**src/rtl/uart_pkg.sv**
```systemverilog
// rtl/uart_pkg.sv - shared UART types, status bit positions and baud helper
package uart_pkg;

   typedef enum logic [1:0] {
      IDLE  = 2'd0,
      START = 2'd1,
      DATA  = 2'd2,
      STOP  = 2'd3
   } uart_state_t;

   localparam int ST_EMPTY     = 0;
   localparam int ST_FULL      = 1;
   localparam int ST_BUSY      = 2;
   localparam int ST_OVERFLOW  = 3;
   localparam int ST_LEVEL_LSB = 8;

   // Integer division truncates, so odd ratios round the bit period down.
   function automatic int clks_per_bit(input int clk_hz, input int baud);
      return clk_hz / baud;
   endfunction

endpackage

```
**src/rtl/sync_fifo.sv**
```systemverilog
// rtl/sync_fifo.sv - single-clock FIFO with level count and gated push/pop
module sync_fifo #(
   parameter int WIDTH = 8,
   parameter int DEPTH = 16
) (
   input  logic                     CLK,
   input  logic                     RST_N,
   input  logic                     push,
   input  logic                     pop,
   input  logic [WIDTH-1:0]         wr_data,
   output logic [WIDTH-1:0]         rd_data,
   output logic                     full,
   output logic                     empty,
   output logic [$clog2(DEPTH):0]   level
);

   localparam int AW = $clog2(DEPTH);
   localparam logic [AW:0] LVL_FULL = (AW+1)'(DEPTH);

   logic [WIDTH-1:0] mem [DEPTH];
   logic [AW-1:0]    wr_ptr;
   logic [AW-1:0]    rd_ptr;
   logic             push_ok;
   logic             pop_ok;

   // full/empty come from the level register only, so a push is judged
   // against the state before any same-cycle pop.
   assign full    = (level == LVL_FULL);
   assign empty   = (level == '0);
   assign push_ok = push && !full;
   assign pop_ok  = pop && !empty;
   assign rd_data = mem[rd_ptr];

   // Storage array; contents are don't-care until written.
   always_ff @(posedge CLK) begin
      if (push_ok) mem[wr_ptr] <= wr_data;
   end

   // Pointers wrap naturally at the power-of-two depth; level spans 0..DEPTH.
   always_ff @(posedge CLK or negedge RST_N) begin
      if (!RST_N) begin
         wr_ptr <= '0;
         rd_ptr <= '0;
         level  <= '0;
      end else begin
         if (push_ok) wr_ptr <= wr_ptr + 1'b1;
         if (pop_ok)  rd_ptr <= rd_ptr + 1'b1;
         case ({push_ok, pop_ok})
            2'b10:   level <= level + 1'b1;
            2'b01:   level <= level - 1'b1;
            default: ;
         endcase
      end
   end

endmodule

```
**src/rtl/uart_tx_queue.sv**
```systemverilog
// rtl/uart_tx_queue.sv - memory-mapped UART transmitter with byte FIFO and status word
module uart_tx_queue
   import uart_pkg::*;
#(
   parameter int CLK_HZ     = 12000000,
   parameter int BAUD       = 115200,
   parameter int FIFO_DEPTH = 16
) (
   input  logic        CLK,
   input  logic        RST_N,
   input  logic        wr_en,
   input  logic [15:0] wr_data,
   input  logic        clr_overflow,
   output logic [15:0] status,
   output logic        full,
   output logic        empty,
   output logic        busy,
   output logic        TX
);

   localparam int CPB = clks_per_bit(CLK_HZ, BAUD);
   localparam int TW  = $clog2(CPB);
   localparam int LW  = $clog2(FIFO_DEPTH) + 1;
   localparam logic [TW-1:0] TMAX = TW'(CPB - 1);

   uart_state_t   state, state_nx;
   logic [TW-1:0] timer, timer_nx;
   logic [2:0]    bit_idx, bit_idx_nx;
   logic [7:0]    shift, shift_nx;
   logic          tx_nx;
   logic          pop;
   logic          overflow;
   logic [7:0]    head;
   logic [LW-1:0] level;
   logic          unused_hi;

   // Only the low byte of a store is transmitted.
   assign unused_hi = ^wr_data[15:8];

   sync_fifo #(
      .WIDTH (8),
      .DEPTH (FIFO_DEPTH)
   ) u_fifo (
      .CLK     (CLK),
      .RST_N   (RST_N),
      .push    (wr_en),
      .pop     (pop),
      .wr_data (wr_data[7:0]),
      .rd_data (head),
      .full    (full),
      .empty   (empty),
      .level   (level)
   );

   // Serializer next-state; TX follows the current state one clock later.
   always_comb begin
      state_nx   = state;
      timer_nx   = timer;
      bit_idx_nx = bit_idx;
      shift_nx   = shift;
      pop        = 1'b0;
      tx_nx      = 1'b1;
      case (state)
         IDLE: begin
            if (!empty) begin
               pop      = 1'b1;
               shift_nx = head;
               timer_nx = '0;
               state_nx = START;
            end
         end
         START: begin
            tx_nx = 1'b0;
            if (timer == TMAX) begin
               timer_nx   = '0;
               bit_idx_nx = '0;
               state_nx   = DATA;
            end else begin
               timer_nx = timer + 1'b1;
            end
         end
         DATA: begin
            tx_nx = shift[0];
            if (timer == TMAX) begin
               timer_nx = '0;
               if (bit_idx == 3'd7) begin
                  state_nx = STOP;
               end else begin
                  shift_nx   = shift >> 1;
                  bit_idx_nx = bit_idx + 1'b1;
               end
            end else begin
               timer_nx = timer + 1'b1;
            end
         end
         STOP: begin
            if (timer == TMAX) begin
               timer_nx = '0;
               state_nx = IDLE;
            end else begin
               timer_nx = timer + 1'b1;
            end
         end
         default: state_nx = IDLE;
      endcase
   end

   // Serializer registers; reset forces the line idle immediately.
   always_ff @(posedge CLK or negedge RST_N) begin
      if (!RST_N) begin
         state   <= IDLE;
         timer   <= '0;
         bit_idx <= '0;
         shift   <= '0;
         TX      <= 1'b1;
      end else begin
         state   <= state_nx;
         timer   <= timer_nx;
         bit_idx <= bit_idx_nx;
         shift   <= shift_nx;
         TX      <= tx_nx;
      end
   end

   // Sticky overflow; a drop in the same cycle as a clear wins.
   always_ff @(posedge CLK or negedge RST_N) begin
      if (!RST_N)                overflow <= 1'b0;
      else if (wr_en && full)    overflow <= 1'b1;
      else if (clr_overflow)     overflow <= 1'b0;
   end

   assign busy = (state != IDLE);

   // Status word packed from registered state only.
   always_comb begin
      status                       = '0;
      status[ST_EMPTY]             = empty;
      status[ST_FULL]              = full;
      status[ST_BUSY]              = busy;
      status[ST_OVERFLOW]          = overflow;
      status[ST_LEVEL_LSB +: LW]   = level;
   end

endmodule

```
**config.mk**
```make
export PLATFORM = asap7
export DESIGN_NAME = uart_tx_queue
export DESIGN_NICKNAME = d
export VERILOG_FILES = /design/src/rtl/uart_pkg.sv /design/src/rtl/sync_fifo.sv /design/src/rtl/uart_tx_queue.sv
export SDC_FILE = /design/constraint.sdc
export NUM_CORES = 1
export LEC_CHECK = 0
export BUFFER_PORTS_ARGS = -buffer_cell BUFx2_ASAP7_75t_R
export CORE_MARGIN = 1
export CORE_UTILIZATION = 24
export CORNER = WC
export DETAILED_ROUTE_END_ITERATION = 7
export PLACE_DENSITY = 0.42
export SYNTH_ARGS = -nofsm -noshare
export SYNTH_HDL_FRONTEND = slang
export SYNTH_SLANG_ARGS = --single-unit
export TNS_END_PERCENT = 50
```
**constraint.sdc**
```tcl
# times in ps, capacitances in fF
create_clock -name CLK -period 480 [get_ports CLK]
set_input_delay 72 -clock CLK [delete_from_list [all_inputs] [get_ports CLK]]
set_output_delay 72 -clock CLK [all_outputs]
set_load 0.5 [all_outputs]
```
==> results of run 1 <==
## cells in the mapped netlist, drive strengths merged (2+ instances only)
| master | count | area (um^2) |
|---|---|---|
| AND2 | 50 | 4.37 |
| AND3 | 9 | 0.787 |
| AND4 | 8 | 0.816 |
| AND5 | 4 | 0.642 |
| AO21 | 144 | 12.6 |
| AO22 | 8 | 1.05 |
| AO221 | 3 | 0.437 |
| AO32 | 4 | 0.467 |
| AOI21 | 3 | 0.350 |
| AOI22 | 2 | 0.292 |
| BUF | 75 | 6.17 |
| DFFASRHQN | 35 | 13.3 |
| DFFHQN | 128 | 37.3 |
| INV | 66 | 2.90 |
| NAND2 | 73 | 6.39 |
| NOR2 | 107 | 9.42 |
| OA21 | 40 | 4.08 |
| OA211 | 41 | 4.78 |
| OAI21 | 8 | 0.933 |
| OAI22 | 5 | 0.729 |
| OR2 | 8 | 0.700 |
| OR3 | 22 | 1.92 |
| OR4 | 6 | 0.612 |
| OR5 | 6 | 0.700 |
| XNOR2 | 12 | 1.92 |
## final cells by class
class                           count  area (um^2)  share of cell area [%]
Clock buffer                       24         6.44                    4.97
Clock inverter                      8        0.977                   0.753
Inverter                           66         2.92                    2.25
Multi-Input combinational cell    566         54.7                    42.1
Sequential cell                   163         50.6                    39.0
Tap cell                          160         4.67                    3.59
Tie cell                           42         1.84                    1.42
Timing Repair Buffer               85         7.68                    5.92
## cells by family after synthesis
kind of cell	share of synthesized area, %
and+or+nand+nor	23.1
AOI/OAI and AO/OA	22.8
DFF	44.3
buffers and inverters	7.94
xor gates and xnor gates	1.68
other	0.0766
adders and majority gates	0.179
## critical path, cell delays in order (launching register included)
cell	delay (ps)
DFFASRHQNx1	102
BUFx6f	47
INVx2	20
BUFx6f	42
NAND2x1	17
OA211x2	56
OR5x1	74
AO21x1	44
AO32x1	47
## flip-flops by register name (all words and copies together) (netlist names)
register       flops
u_fifo.mem       128
shift              8
timer              7
u_fifo.level       5
u_fifo.rd_ptr      4
u_fifo.wr_ptr      4
bit_idx            3
state              2
TX                 1
overflow           1
## cells in the final DEF, fill, tap and decap left out, types with 4 or more instances in the layout
cell         synthesis  final
AND2x2              50     48
DFFASRHQNx1         35     35
TIEHIx1              1     35
OR2x2                8      8
BUFx2               49     61
AO22x1               8      8
BUFx3               20      5
DFFHQNx1           128    128
OR4x1                6      6
BUFx5                0      4
BUFx16f              0     16
AND4x1               8      8
BUFx6f               5     17
OAI22x1              5      5
NOR2x1             106    106
AO32x1               4      4
AO21x1             144    143
OR3x1               22     22
OA211x2             41     41
OAI21x1              8      8
OA21x2              40     40
TIELOx1              1      7
AND3x1               9      8
INVx1               65     64
XNOR2x2             12     12
OR5x1                6      6
NAND2x1             73     73
## repair_timing
action / 4_1_cts / 5_1_grt
hold endpoints to repair: 19 / 0
resized for setup: 0 / 3
hold buffers: 3 / 0
endpoints found under the setup margin: 0 / 35
setup buffers: 0 / 2
## metrics by stage
stage | instance area [um^2] | util (%)
2_1_floorplan | 116 | -
3_3_place_gp | 122 | 25.9
3_5_place_dp | 122 | 25.9
4_1_cts | 130 | 27.6
5_1_grt | 130 | 27.6
6_report | 130 | 27.6
## power by group
part / internal (uW) / switching [uW]
registers: 560 / 100
clock network: 229 / 142
logic: 274 / 176
total: 1060 / 418
## worst paths after layout
| check | to | slack (ps) | depth (start not counted) |
|---|---|---|---|
| max | shift[0] | 10 | 8 |
| min | timer[3] | 0.9 | 2 |
| max reg2reg | shift[0] | 10 | 8 |
| min reg2reg | shift[5] | 83 | 1 |
| max in group asynchronous | u_fifo.rd_ptr[0] | 349 | 3 |
| min in group CLK | overflow | 25 | 3 |
## routing by layer
layer / vias up / track usage [%] / routed length (um) / part of all wire [%]
M5: 0 / 1.80 / 66 / 2.7
M6: 0 / 0 / 0 / 0
M2: 4185 / 12.9 / 1140 / 46
M7: - / 0 / 0 / 0
M1: 3001 / - / - / -
M4: 45 / 1.05 / 72 / 2.9
M3: 164 / 10.7 / 1200 / 48
==> key figures, run 1 <==
Global route
  – Vias in the first global route: 6728
  – Global-route wire length before repair: 3.76 mm
  – GRT Resource Usage Total: 5.42%
  – GR Overflow Total: 0
  – Pin count of the biggest net entering global routing: 25

Worst setup path
  – CP Launch Type: register
  – Crit end category: register
  – Critical path peak fanout: 19
  – Reg-to-reg critical path startpoint: u_fifo.rd_ptr[0]
  – Crit path launch: u_fifo.rd_ptr[0]
  – Worst path required time: 580 ps
  – Worst Path Class, Setup: register to register
  – Worst EP arrival: 570 ps

Pwr
  – Maximum VDD drop: 5.99 mV
  – P_leak: 1.56 uW
  – Tot Pwr: 1480 uW
  – PD cells: 11400 nW/um^2

Place
  – Setup WS pre-CTS: 7.88 ps
  – Post-placement cell count: 1077
  – DP HPWL: 1.68 mm
  – GP Congestion: 0.534
  – PortBufs: 24

Route
  – Remaining DRCs: 0
  – Avg WL per Cell: 2.23 um
  – Drt total wl: 2.49 mm
  – DR iter-0 viols: 171
  – Vias per cell: 6.64
  – Routed Antenna Nets: 0
  – Routed via count: 7395
  – DRT Pass-1 Iters: 4

Floorplan
  – Die span in y: 23.8 um
  – FP Rows: 80
  – Die W: 23.8 um
  – Initial core utilization: 24.3%
  – IO Count: 40
  – Core ar.: 470 um^2
  – Die ar.: 567 um^2

Layout
  – Fill count: 2104
  – Area delta synth->final: 13.6%
  – Antenna cells: 0
  – Share of post-route cells with drive strength above 1: 28.8%
  – Fin cells: 1114
  – Nets@finish: 962

STA
  – Fin crit share: 98.0%
  – RSZ-0062 raised after global routing: false
  – Clk_skew: 11.6 ps
  – Tmin final: 470 ps
  – Final Hold Viols: 0
  – Setup violations, final: 0
  – Setup total negative slack: 0 ps
  – Final worst slack: 9.77 ps
  – Max_slew headroom: 57.0%
  – Hold Slack: 0.924 ps
  – Tightest Pin Transition: 137 ps
  – Max Clk Rate: 2.13 GHz
  – Max-slew violation count: 0

Clock network
  – CTS tree: done
  – Clock Latency Late Sink: 117 ps
  – H-tree depth: 4
  – TritonCTS Buffers: 17
  – Clk sinks: 163
  – Clock root buffer: BUFx8
  – Clk slew on worst S/H paths: 19 ps
  – Maximum root-to-sink buffer count: 2

Synthesis
  – Cell count after synthesis: 872
  – Sequential element share of the synthesized area: 44.3%
  – Synth cell types: 36
  – Synthesis Warnings: 1
  – Top FF cell, synth: DFFHQNx1
  – Yosys reg bits: 163
  – Async SR Flop Fraction: 21.5%
  – Netlist Area Pre-Place: 114 um^2
  – Avg Synthesized Cell Area: 0.131 um^2

Min path
  – Hold Crit Class: input pin to async pin

Flow run
  – Max_cap viols: 0

Status
  – Status: finished clean
(Power assumes the default switching activity.)
==> inputs of run 2 (changes only) <==
- PLACE_DENSITY: 0.42 -> 0.4
- SKIP_CTS_REPAIR_TIMING: default -> 1
==> run 2 against run 1 <==
Sequential share of layout area rose by 0.31 points. Clock power fell by 5.9%. Clock skew fell by 0.48 ps. Critical endpoint is now u_fifo.level[4]. Largest cell class unchanged. Largest power group unchanged.
==> key figures, run 2 (synthesis results as in run 1) <==
Layout
  – Largest register FFs: 128
  – Top reg by flops: u_fifo.mem
  – Most common cell after layout, fill and taps aside: AO21x1
  – Area delta synth->final: 12.7%
  – Nets@finish: 960
  – Share of post-route cells with drive strength above 1: 28.5%
  – Antenna cells: 0
  – Top Registers: u_fifo.mem (128), shift (8), timer (7)
  – Most frequent cells in the layout: AO21x1, DFFHQNx1, NOR2x1, NAND2x1, INVx1

Global route
  – M3 Use GR: 10.7%
  – Global-route wire length before repair: 3.87 mm
  – Vias in the first global route: 6751
  – Pin count of the biggest net entering global routing: 38
  – M4 GRT Util: 1.33%
  – GR Util M2: 13.5%
  – GR Overflow Total: 0
  – GRT Resource Usage Total: 5.61%
  – GR peak layer: M2

Worst setup path
  – CP Launch Type: register
  – CP max-delay cell: DFFASRHQNx1
  – Worst-path cell chain: AND4x1, AO21x1, AND2x4, FAx1, BUFx2, AND4x1, AO21x1, XNOR2x2
  – Crit end category: register
  – Worst Path Class, Setup: register to register
  – Worst path required time: 560 ps
  – Worst EP arrival: 550 ps
  – Slowest stage delay, CP: 103 ps
  – Critical path peak fanout: 4

Floorplan
  – Core ar.: 470 um^2
  – Die span in y: 23.8 um
  – FP Rows: 80
  – IO Count: 40
  – Die ar.: 567 um^2
  – Die W: 23.8 um
  – Initial core utilization: 24.3%

Route
  – Routed Antenna Nets: 0
  – Vias per cell: 6.80
  – Remaining DRCs: 0
  – Avg WL per Cell: 2.31 um
  – DRT Pass-1 Iters: 3
  – DR iter-0 viols: 144
  – Routed via count: 7555
  – Drt total wl: 2.56 mm

Place
  – GP Congestion: 0.542
  – PortBufs: 24
  – Setup WS pre-CTS: 9.49 ps
  – DP HPWL: 1.76 mm

STA
  – Max-slew violation count: 0
  – Setup violations, final: 0
  – Tightest Pin Transition: 143 ps
  – Max_slew headroom: 55.5%
  – Max Clk Rate: 2.13 GHz
  – Clk_skew: 11.1 ps
  – Hold Slack: 1.03 ps
  – Fin crit share: 97.9%
  – Final worst slack: 10.1 ps
  – Final Hold Viols: 0
  – Tmin final: 470 ps

Pwr
  – Maximum VDD drop: 4.40 mV
  – PD cells: 11400 nW/um^2
  – P_leak: 1.52 uW

Clock network
  – Clk slew on worst S/H paths: 19 ps
  – TritonCTS Buffers: 17
  – Maximum root-to-sink buffer count: 2
  – Clock root buffer: BUFx8
  – H-tree depth: 4
  – CTS tree: done
  – Clk sinks: 163
  – Clock Latency Late Sink: 117 ps

Min path
  – Hold Crit Class: input pin to async pin

Status
  – Status: finished clean

Flow run
  – Max_cap viols: 0
-- run 2: final cells by class --
type,instances,area [um^2]
fillers,2082,341
clock inverters,10,1.12
well taps,160,4.67
clock buffers,21,5.77
multi-input cells,566,54.7
inverters,66,2.93
repair buffers,83,7.19
tie cells,42,1.84
flip-flops and latches,163,50.6
-- run 2: final timing paths --
kind | startpoint | to | slack, ps | cells after the start
worst max-delay path | u_fifo.level[0] | u_fifo.level[4] | 10 | 8
worst min-delay path | RST_N | timer[2] | 1 | 2
worst max register to register | u_fifo.level[0] | u_fifo.level[4] | 10 | 8
worst min register to register | shift[6] | shift[6] | 83 | 1
max in group asynchronous | RST_N | shift[7] | 345 | 3
min in group CLK | wr_data[4] | u_fifo.mem[12][4] | 28 | 2
-- run 2: per-layer routing --
layer  wire length, um  part of all wire, %  vias to the layer above
M6                   0                    0                        0
M1                   -                    -                     2996
M7                   0                    0                        -
M3                1220                   47                      201
M2                1190                   47                     4308
M5                  71                  2.8                        0
M4                  82                  3.2                       50
-- run 2: report_power, final --
| group | internal (uW) | switching, uW | total [uW] |
|---|---|---|---|
| clock | 207 | 142 | 349 |
| combinational | 274 | 179 | 454 |
| sequential | 560 | 100 | 660 |
-- run 2: metrics by stage --
| stage | setup TNS, ps | power, uW | std cells | cell area (um^2) | utilization (%) |
|---|---|---|---|---|---|
| 6_report | 0 | 1460 | 1111 | 129 | 27.4 |
| 5_1_grt | -0.969 | 1520 | 1111 | 129 | 27.4 |
| 4_1_cts | 0 | 1470 | 1106 | 128 | 27.3 |
| 3_5_place_dp | 0 | 1120 | 1075 | 121 | 25.8 |
| 3_3_place_gp | 0 | 1120 | 1075 | 121 | 25.8 |
| 2_1_floorplan | -0.736 | 1060 | 912 | 116 | - |
-- run 2: worst max-delay path, delay by kind of cell, from the launching register on --
| kind | cells | cell delay [ps] |
|---|---|---|
| AOI/OAI and AO/OA | 2 | 87 |
| xor gates and xnor gates | 1 | 43 |
| adders and majority gates | 1 | 30 |
| buffers and inverters | 1 | 42 |
| DFF | 1 | 103 |
| and+or+nand+nor | 3 | 129 |
